==> config.mk <==
export PLATFORM = ihp-sg13g2
export DESIGN_NAME = demux8_out
export DESIGN_NICKNAME = d
export VERILOG_FILES = /design/src/rtl/demux_pkg.sv /design/src/rtl/demux8_lane.sv /design/src/rtl/demux8_out.sv
export SDC_FILE = /design/constraint.sdc
export NUM_CORES = 1
export LEC_CHECK = 0
export ABC_AREA = 1
export ABC_CLOCK_PERIOD_IN_PS = 1400
export BUFFER_PORTS_ARGS = -buffer_cell sg13g2_buf_2
export CAP_MARGIN = 20
export CORE_ASPECT_RATIO = 1.25
export CORE_MARGIN = 35
export CORE_UTILIZATION = 28
export CTS_CLUSTER_SIZE = 7
export DETAILED_ROUTE_END_ITERATION = 16
export SLEW_MARGIN = 20
export SYNTH_ARGS = -nofsm -noshare
export SYNTH_HDL_FRONTEND = slang
export SYNTH_HIERARCHICAL = 1
export SYNTH_SLANG_ARGS = --single-unit
==> constraint.sdc <==
create_clock -name clk -period 1.4 [get_ports clk]
set_input_delay 0.21 -clock clk [delete_from_list [all_inputs] [get_ports clk]]
set_output_delay 0.21 -clock clk [all_outputs]
set_load 0.005 [all_outputs]
==> src/rtl/demux_pkg.sv <==
// Shared definitions for the one-hot select demultiplexer.
//   NLANES          : number of output lanes
//   is_onehot8      : 1 when exactly one bit of an 8-bit select is set
//   onehot8_to_idx  : lane index of a one-hot select (meaningful only when
//                     the select is one-hot)
package demux_pkg;

  localparam int NLANES = 8;

  function automatic logic is_onehot8(input logic [7:0] s);
    // A power of two has no bits in common with itself minus one.
    return (s != 8'h00) && ((s & (s - 8'h01)) == 8'h00);
  endfunction

  function automatic logic [2:0] onehot8_to_idx(input logic [7:0] s);
    logic [2:0] idx;
    idx = 3'd0;
    // OR-ing indices of set bits is exact for a one-hot input and avoids
    // a priority chain.
    for (int i = 0; i < 8; i++) begin
      if (s[i]) idx = idx | 3'(i);
    end
    return idx;
  endfunction

endpackage

==> src/rtl/demux8_lane.sv <==
// Single-entry output lane buffer.
//   clk, rst : rising-edge clock, synchronous active-high reset
//   load     : write d into the lane this cycle (sets full)
//   d        : incoming data word
//   pop      : consumer takes the held word this cycle
//   q        : held data word (held after a pop; ignore while !full)
//   full     : lane holds a valid word
// A load in the same cycle as a pop refills the lane, so full stays high
// and a lane whose consumer is always ready sustains one word per cycle.
module demux8_lane #(
  parameter int K = 1
) (
  input  logic         clk,
  input  logic         rst,
  input  logic         load,
  input  logic [K-1:0] d,
  input  logic         pop,
  output logic [K-1:0] q,
  output logic         full
);

  logic [K-1:0] data_q, data_d;
  logic         full_q, full_d;

  always_comb begin
    data_d = data_q;
    full_d = full_q;
    if (load) begin
      data_d = d;
      full_d = 1'b1;
    end else if (pop) begin
      full_d = 1'b0;
    end
  end

  always_ff @(posedge clk) begin
    if (rst) begin
      data_q <= '0;
      full_q <= 1'b0;
    end else begin
      data_q <= data_d;
      full_q <= full_d;
    end
  end

  assign q    = data_q;
  assign full = full_q;

endmodule

==> src/rtl/demux8_out.sv <==
// One-hot select demultiplexer with eight single-entry output lanes.
//   clk, rst        : rising-edge clock, synchronous active-high reset
//   a, a_valid      : input word and its valid
//   s               : one-hot lane select (bit i targets lane i)
//   a_ready         : combinational; high when the word would be taken
//   b0..b7, b_valid : lane data and lane-full flags
//   b_ready         : per-lane consumer ready
//   err, err_clr    : sticky bad-select flag and its clear
//   drop_cnt        : saturating count of dropped words
// Handshake: a transfer happens on a rising edge where valid and ready are
// both high; ready may depend on the other side's state but valid never
// waits for ready, and a lane holds data/valid stable until it is popped.
module demux8_out
  import demux_pkg::*;
#(
  parameter int k  = 1,
  parameter int CW = 8
) (
  input  logic          clk,
  input  logic          rst,
  input  logic [k-1:0]  a,
  input  logic [7:0]    s,
  input  logic          a_valid,
  output logic          a_ready,
  output logic [k-1:0]  b0,
  output logic [k-1:0]  b1,
  output logic [k-1:0]  b2,
  output logic [k-1:0]  b3,
  output logic [k-1:0]  b4,
  output logic [k-1:0]  b5,
  output logic [k-1:0]  b6,
  output logic [k-1:0]  b7,
  output logic [7:0]    b_valid,
  input  logic [7:0]    b_ready,
  output logic          err,
  input  logic          err_clr,
  output logic [CW-1:0] drop_cnt
);

  logic          sel_ok;
  logic [2:0]    sel_idx;
  logic [7:0]    full;
  logic [7:0]    load;
  logic [7:0]    pop;
  logic          drop;
  logic [k-1:0]  lane_q [NLANES];

  logic          err_q, err_d;
  logic [CW-1:0] drop_cnt_q, drop_cnt_d;

  // Select decode and ready. A bad select is always "accepted" so the
  // producer never stalls on it; the word is then dropped.
  always_comb begin
    sel_ok  = is_onehot8(s);
    sel_idx = onehot8_to_idx(s);
    if (sel_ok) a_ready = !full[sel_idx] || b_ready[sel_idx];
    else        a_ready = 1'b1;
  end

  assign load = (a_valid && a_ready && sel_ok) ? s : 8'h00;
  assign pop  = full & b_ready;
  assign drop = a_valid && !sel_ok;

  for (genvar i = 0; i < NLANES; i++) begin : g_lane
    demux8_lane #(.K(k)) u_lane (
      .clk  (clk),
      .rst  (rst),
      .load (load[i]),
      .d    (a),
      .pop  (pop[i]),
      .q    (lane_q[i]),
      .full (full[i])
    );
  end

  // A drop in the same cycle as err_clr wins: the count restarts at one.
  always_comb begin
    err_d      = err_q;
    drop_cnt_d = drop_cnt_q;
    if (drop) begin
      err_d = 1'b1;
      if (err_clr)          drop_cnt_d = {{(CW-1){1'b0}}, 1'b1};
      else if (!(&drop_cnt_q)) drop_cnt_d = drop_cnt_q + {{(CW-1){1'b0}}, 1'b1};
    end else if (err_clr) begin
      err_d      = 1'b0;
      drop_cnt_d = '0;
    end
  end

  always_ff @(posedge clk) begin
    if (rst) begin
      err_q      <= 1'b0;
      drop_cnt_q <= '0;
    end else begin
      err_q      <= err_d;
      drop_cnt_q <= drop_cnt_d;
    end
  end

  assign b_valid  = full;
  assign err      = err_q;
  assign drop_cnt = drop_cnt_q;

  assign b0 = lane_q[0];
  assign b1 = lane_q[1];
  assign b2 = lane_q[2];
  assign b3 = lane_q[3];
  assign b4 = lane_q[4];
  assign b5 = lane_q[5];
  assign b6 = lane_q[6];
  assign b7 = lane_q[7];

endmodule

==> metrics.md, run 1 <==
| Metric | Value |
|---|---|
| Arr. time, crit path | 1.11 ns |
| Die height | 187 µm |
| # H-tree levels | 2 |
| Synthesis Warnings | 11 |
| GPL Wtd Cong | 0.517 |
| Final Cycle Share | 94.6% |
| Max stage delay cell, worst path | nand3_1 |
| Multi-input logic area | 0.00146 mm² |
| Initial Util | 29.0% |
| Seq/Total Area, Yosys | 40.0% |
| Max Root-Sink Buffers | 2 |
| Min cycle time layout | 1.32 ns |
| GRT Residual Overflow | 0 |
| FF/Latch Area | 0.00123 mm² |
| Layout fillers | 719 |
| Max IR drop VDD | 3.66 mV |
| Worst path cell trace | buf_8 > nor2_2 > nand3_1 > buf_2 > nand2b_1 > nand2_1 > nand2_1 > nand2_1 > nor2b_2 > buf_8 > inv_2 > buf_2 |
| TritonCTS clock tree | done |
| Util after Layout | 37.9% |
| Die area | 0.0306 mm² |
| Cell count after synthesis | 228 |
| Reg power frac | 69.6% |
| Crit. End Element | primary output |
| NetSw | 243 µW |
| Row cnt | 30 |
| Setup CP Type | in -> out |
| Delay-heaviest family, CP | simple AND/OR/NAND/NOR gates |
| Core ar. | 0.0106 mm² |
| Crit-path max cell delay | 0.14 ns |
| Routed Antenna Nets | 0 |
| Yosys top cell by area | dfrbpq_1 |
| Status | finished clean |
| Iteration-0 DRC Markers | 31 |
| Worst-Skew Late Latency | 0.20 ns |
| Total number of vias | 1,535 |
| CP required | 1.19 ns |
| Final-report setup violation count | 0 |
| DR pass1 iterations | 4 |
| Clock sinks | 25 |
| Setup slack after layout | 0.0756 ns |
| Worst Path Max Fanout | 4 |
| CP Launch Point | s[7] |
| Mapped cell area | 0.00306 mm² |
| Number of remaining DRC errors | 0 |
| Clock share of power | 22.5% |
| Max-slew headroom | 89.9% |
| LEAKAGE | 420 nW |
| Largest net degree at the start of global routing | 9 |
| IO Count | 47 |
| Seq cells post-synth | 25 |
| DR WL/cell | 21.5 µm |
| Crit path top cell by count | nand2_1 |
| Root Buffer | buf_4 |
| Max-Cap Viols | 0 |
| Placed cell count | 319 |
| Achievable Freq | 0.755 GHz |
| Max Clock Skew | 0.00221 ns |
| Internal | 1.15 mW |
| Die W | 164 µm |
| # diodes | 0 |
| Area growth syn-to-layout | 30.7% |
| Tapcells | 0 |
| Synth top area share | 40.0% |
| Via density | 4.64 |
| Combinational Power Share | 7.9% |
| Hpwl dp | 6.13 mm |
| Pwr/cell area | 349 mW/mm² |
| Synth cell types | 22 |
| Switching Fraction | 17.4% |
| CP Buf/Inv Count | 5 |
| Fin nets | 351 |
| Syn Area/Cell | 13.4 µm² |
| IO Port Bufs | 46 |
| Max-fanout violation count | 0 |
| Non-filler cells, final | 331 |
| CTS clk-pin slew, worst paths | 0.05 ns |
| Min-delay src | rst |
| Gr usage total | 3.21% |
| Share of layout cells above drive strength 1 | 39.9% |
| DRT Wirelength | 7.11 mm |
| Post-Place Worst Slack | -0.0461 ns |
| Max Transition Viols Final | 0 |
| Synth area leaders | dfrbpq_1 (40%), nand2_1 (9.0%), nor2_2 (7.1%) |
| Commonest cells after routing, fill and taps aside | buf_2 (53), nand2_1 (38), inv_1 (33), tiehi (25), buf_1 (23) |
| Startpoint types | input port |
| Measured slew at the worst slew-check pin | 0.254 ns |
| Reg-to-Reg Start | g_lane[3].u_lane/full |
| Vias in the first global route | 1,566 |
| Hold WC Path Type | in -> reg |
| Initial antenna violation count | 0 |
| First-pass GRT wire length | 10.6 mm |
| Hold Vio Cnt, Final | 0 |
| Total CTS buffers | 5 |
| Most common cell after layout, fill and taps aside | buf_2 |
worst reg2reg max path: cells and delay by family, from the launching register on:
| family | cells | stage delay, ns |
|---|---|---|
| DFF | 1 | 0.21 |
| buffers and inverters | 3 | 0.28 |
| AOI/OAI and AO/OA | 1 | 0.08 |
| and+or+nand+nor | 8 | 0.53 |
power groups by stage:
stage               clock [mW]  combinational (mW)  sequential, mW
global route             0.363               0.125           0.970
finish                   0.314               0.111           0.972
floorplan                    0              0.0420           0.987
detailed placement           0               0.106           0.986
CTS                      0.332               0.107           0.970
global placement             0               0.104           0.986
synth_stat cells:
master / n
nand2_1: 38
inv_1: 32
dfrbpq_1: 25
nor2_2: 20
nand3_1: 15
a21oi_1: 11
nand2_2: 10
nor3_2: 9
tiehi: 9
a21oi_2: 8
inv_2: 8
inv_4: 8
nor3_1: 8
nor2b_1: 6
nand4_1: 4
nor2_1: 4
nand2b_1: 3
o21ai_1: 3
xnor2_1: 3
xor2_1: 2
nand3b_1: 1
nor2b_2: 1
area by class of cell:
type / count / area share, %
multi-input combinational: 146 / 36.5
timing repair buffer: 79 / 18.0
clock inverter: 3 / 0.408
sequential: 25 / 30.7
clock buffer: 5 / 1.81
inverter: 48 / 8.07
tie: 25 / 4.53
flip-flops by register name, indices dropped and copies added (netlist names):
name                flops
g_lane.u_lane/q         8
drop_cnt                8
g_lane.u_lane/full      8
err                     1
stage by stage:
stage	instance area (µm²)	hold WS, ns	power (mW)	TNS, ns
floorplan	3180	0.260	1.03	0
CTS	3930	0.154	1.41	0
finish	4000	0.158	1.40	0
global placement	3840	0.297	1.09	-0.0503
global route	4000	0.155	1.46	-0.0367
detailed placement	3840	0.299	1.09	-0.275
worst paths after layout:
check / endpoint / depth (start not counted) / slack [ns]
hold reg to reg: err / 2 / 0.31
setup reg to reg: g_lane[0].u_lane/q / 12 / 0.17
setup / recovery: a_ready / 12 / 0.08
hold / removal: g_lane[5].u_lane/full / 2 / 0.16
cells by family (layout without fill, tap and decap cells):
kind of cell           Yosys count  count (layout)  share of synthesized area, %
flip-flops                      25              25                          40.0
AND/OR/NAND/NOR                119             119                          37.1
buffers and inverters           48             135                          10.4
other                            9              25                          2.13
AO/OA/AOI/OAI                   22              22                          7.94
XOR/XNOR                         5               5                          2.37
what timing repair did:
item / 4_1_cts / 5_1_grt
setup endpoints to repair: 0 / 1
setup buffers: 0 / 4
resized for setup: 0 / 10
hold buffers: 0 / 0
metal layers:
metal	vias up	share of wire (%)	GRT usage (%)	routed length (µm)
Metal3	28	45	5.16	3200
Metal2	605	52	8.00	3720
Metal1	902	-	-	-
Metal4	0	2.6	0	187
Metal5	-	0	0	0
(Power assumes the default switching activity.)
==> inputs of run 2 (changes only) <==
Settings changed: CELL_PAD_IN_SITES_DETAIL_PLACEMENT from default to 1, CELL_PAD_IN_SITES_GLOBAL_PLACEMENT from default to 2, PLACE_DENSITY_LB_ADDON from default to 0.1.
==> run 2 against run 1 <==
  * Non-clock buffer count is 4 higher
  * First-iteration DRC count is 3.2% higher
  * Sequential share of layout area is 0.46 points lower
  * Maximum frequency is 2.0% higher
  * Critical path depth is 2 higher
  * Critical endpoint unchanged
  * Routed wire length is 7.9% higher
  * Sequential power hardly changed
  * Largest cell class unchanged
==> metrics.md, run 2 (same netlist as run 1, synthesis figures left out) <==
| Metric | Value |
|---|---|
| Status | finished clean (unchanged) |
| GRT Residual Overflow | 0 (unchanged) |
| Hold WS | 0.197 ns (was 0.158 ns) |
| Worst R2R Path Depth | 13 (was 12) |
| Vias in the first global route | 1,688 (was 1,566) |
| Tapcells | 0 (unchanged) |
| CTS clk-pin slew, worst paths | 0.05 ns (about the same) |
| Crit-path max cell delay | 0.10 ns (was 0.14 ns) |
| Die W | 164 µm (unchanged) |
| Gr usage total | 3.46% (was 3.21%) |
| Combinational Power Share | 8.1% (was 7.9%) |
| Iteration-0 DRC Markers | 32 (was 31) |
| First-pass GRT wire length | 11.4 mm (was 10.6 mm) |
| Initial Util | 29.0% (unchanged) |
| Switching Fraction | 18.0% (was 17.4%) |
| # H-tree levels | 2 (unchanged) |
| Pwr/cell area | 347 mW/mm² (was 349 mW/mm²) |
| Total number of vias | 1,551 (was 1,535) |
| Number of remaining DRC errors | 0 (unchanged) |
| Max IR drop VDD | 4.29 mV (was 3.66 mV) |
| IO Count | 47 (unchanged) |
| RSZ-0062 raised after global routing | true |
| Most common cell after layout, fill and taps aside | buf_2 (unchanged) |
| Row cnt | 30 (unchanged) |
| Max Clock Skew | 0.00499 ns (was 0.00221 ns) |
| Hold WC Path Type | in -> reg (unchanged) |
| Crit path top cell by count | nand2_1 (unchanged) |
| Clock share of power | 22.9% (was 22.5%) |
| Largest net degree at the start of global routing | 9 (unchanged) |
| # diodes | 0 (unchanged) |
| Max Transition Viols Final | 0 (unchanged) |
| Crit. End Element | primary output (unchanged) |
| NetSw | 254 µW (was 243 µW) |
| Power, Total | 1.41 mW (was 1.40 mW) |
| Worst-Skew Late Latency | 0.20 ns (about the same) |
| Die height | 187 µm (unchanged) |
| Die area | 0.0306 mm² (unchanged) |
| CP required | 1.19 ns (about the same) |
| LEAKAGE | 391 nW (was 420 nW) |
| Routed Antenna Nets | 0 (unchanged) |
| DRT Wirelength | 7.67 mm (was 7.11 mm) |
| Area growth syn-to-layout | 32.5% (was 30.7%) |
| Hpwl dp | 6.49 mm (was 6.13 mm) |
| GPL Wtd Cong | 0.503 (was 0.517) |
| IO Port Bufs | 46 (unchanged) |
| Clock sinks | 25 (unchanged) |
| Commonest cells after routing, fill and taps aside | buf_2 (53), nand2_1 (36), inv_1 (33), tiehi (25), buf_1 (24) (was buf_2 (53), nand2_1 (38), inv_1 (33), tiehi (25), buf_1 (23)) |
| Max-fanout violation count | 0 (unchanged) |
| Total CTS buffers | 5 (unchanged) |
| DR pass1 iterations | 4 (unchanged) |
| Worst Path Max Fanout | 4 (unchanged) |
| Reg power frac | 69.0% (was 69.6%) |
| Final Cycle Share | 92.7% (was 94.6%) |
| Max stage delay cell, worst path | buf_8 (was nand3_1) |
| Core ar. | 0.0106 mm² (unchanged) |
| Max Root-Sink Buffers | 2 (unchanged) |
| Hold Vio Cnt, Final | 0 (unchanged) |
| Startpoint types | input port (unchanged) |
| Layout fillers | 815 (was 719) |
| Measured slew at the worst slew-check pin | 0.260 ns (was 0.254 ns) |
| Arr. time, crit path | 1.09 ns (was 1.11 ns) |
| DR WL/cell | 22.9 µm (was 21.5 µm) |
| Fin nets | 355 (was 351) |
| Share of layout cells above drive strength 1 | 40.9% (was 39.9%) |
| Initial antenna violation count | 0 (unchanged) |
| Max-slew headroom | 89.6% (was 89.9%) |
| Internal | 1.15 mW (about the same) |
| Max-Cap Viols | 0 (unchanged) |
| Root Buffer | buf_4 (unchanged) |
| TritonCTS clock tree | done (unchanged) |
| Via density | 4.63 (was 4.64) |
| Achievable Freq | 0.770 GHz (was 0.755 GHz) |
| Setup CP Type | in -> out (unchanged) |
| Final-report setup violation count | 0 (unchanged) |
| Worst path cell trace | buf_2 > buf_4 > nor2_2 > nand2_1 > nand2_1 > nand2_1 > nor2b_2 > nand2_2 > inv_2 > nand2_2 > nor2b_2 > buf_8 > inv_4 > buf_8 (was buf_8 > nor2_2 > nand3_1 > buf_2 > nand2b_1 > nand2_1 > nand2_1 > nand2_1 > nor2b_2 > buf_8 > inv_2 > buf_2) |
| Hold depth | 2 (unchanged) |
| Min cycle time layout | 1.30 ns (was 1.32 ns) |
run 2: routing by layer:
metal	vias up	wire length (µm)	global-route usage [%]
Metal2	636	4440	8.96
Metal1	911	-	-
Metal5	-	0	0
Metal4	0	8	0
Metal3	4	3220	5.30
run 2: area by class of cell:
type / instances / area [µm²] / area share (%)
multi-input cells: 146 / 1470 / 36.3
repair buffers: 83 / 760 / 18.7
flip-flops and latches: 25 / 1230 / 30.3
clock buffers: 5 / 72.6 / 1.79
inverters: 48 / 327 / 8.05
tie cells: 25 / 181 / 4.47
clock inverters: 3 / 16.3 / 0.403
run 2: repair_timing:
action                     in CTS  in global routing
setup endpoints to repair       1                  1
hold buffers                    0                  0
pin swaps                       0                  3
gates cloned                    0                  0
resized for setup               1                 10
setup buffers                   0                  2
run 2: power by group through the flow:
stage                     combinational, mW  sequential (mW)  clock [mW]
after floorplan                      0.0420            0.987           0
after global placement                0.112            0.986           0
after detailed placement              0.114            0.986           0
after CTS                             0.114            0.970       0.344
after global routing                  0.128            0.969       0.367
final                                 0.114            0.971       0.322
run 2: worst paths after layout:
kind                            slack [ns]                     to             startpoint
worst min register to register        0.32  g_lane[5].u_lane/full  g_lane[5].u_lane/full
worst max-delay path                  0.10                a_ready                   s[1]
worst max register to register        0.15     g_lane[0].u_lane/q  g_lane[0].u_lane/full
worst min-delay path                  0.20            drop_cnt[3]                    rst
run 2: metrics by stage:
step / instances / setup TNS (ns) / utilization, % / worst slack, ns / area, µm²
after detailed placement: 325 / -1.07 / 37.0 / -0.0994 / 3900
final: 335 / 0 / 38.4 / 0.102 / 4060
after global placement: 325 / -1.12 / 37.0 / -0.100 / 3900
after CTS: 333 / 0 / 37.8 / 0.00733 / 4000
after global routing: 335 / -0.00465 / 38.4 / -0.00465 / 4060
after floorplan: 244 / 0 / - / 0.150 / 3180
run 2: critical path: cells and delay by family:
family / cells / cell delay, ns
AND/OR/NAND/NOR: 8 / 0.50
buffers and inverters: 6 / 0.37
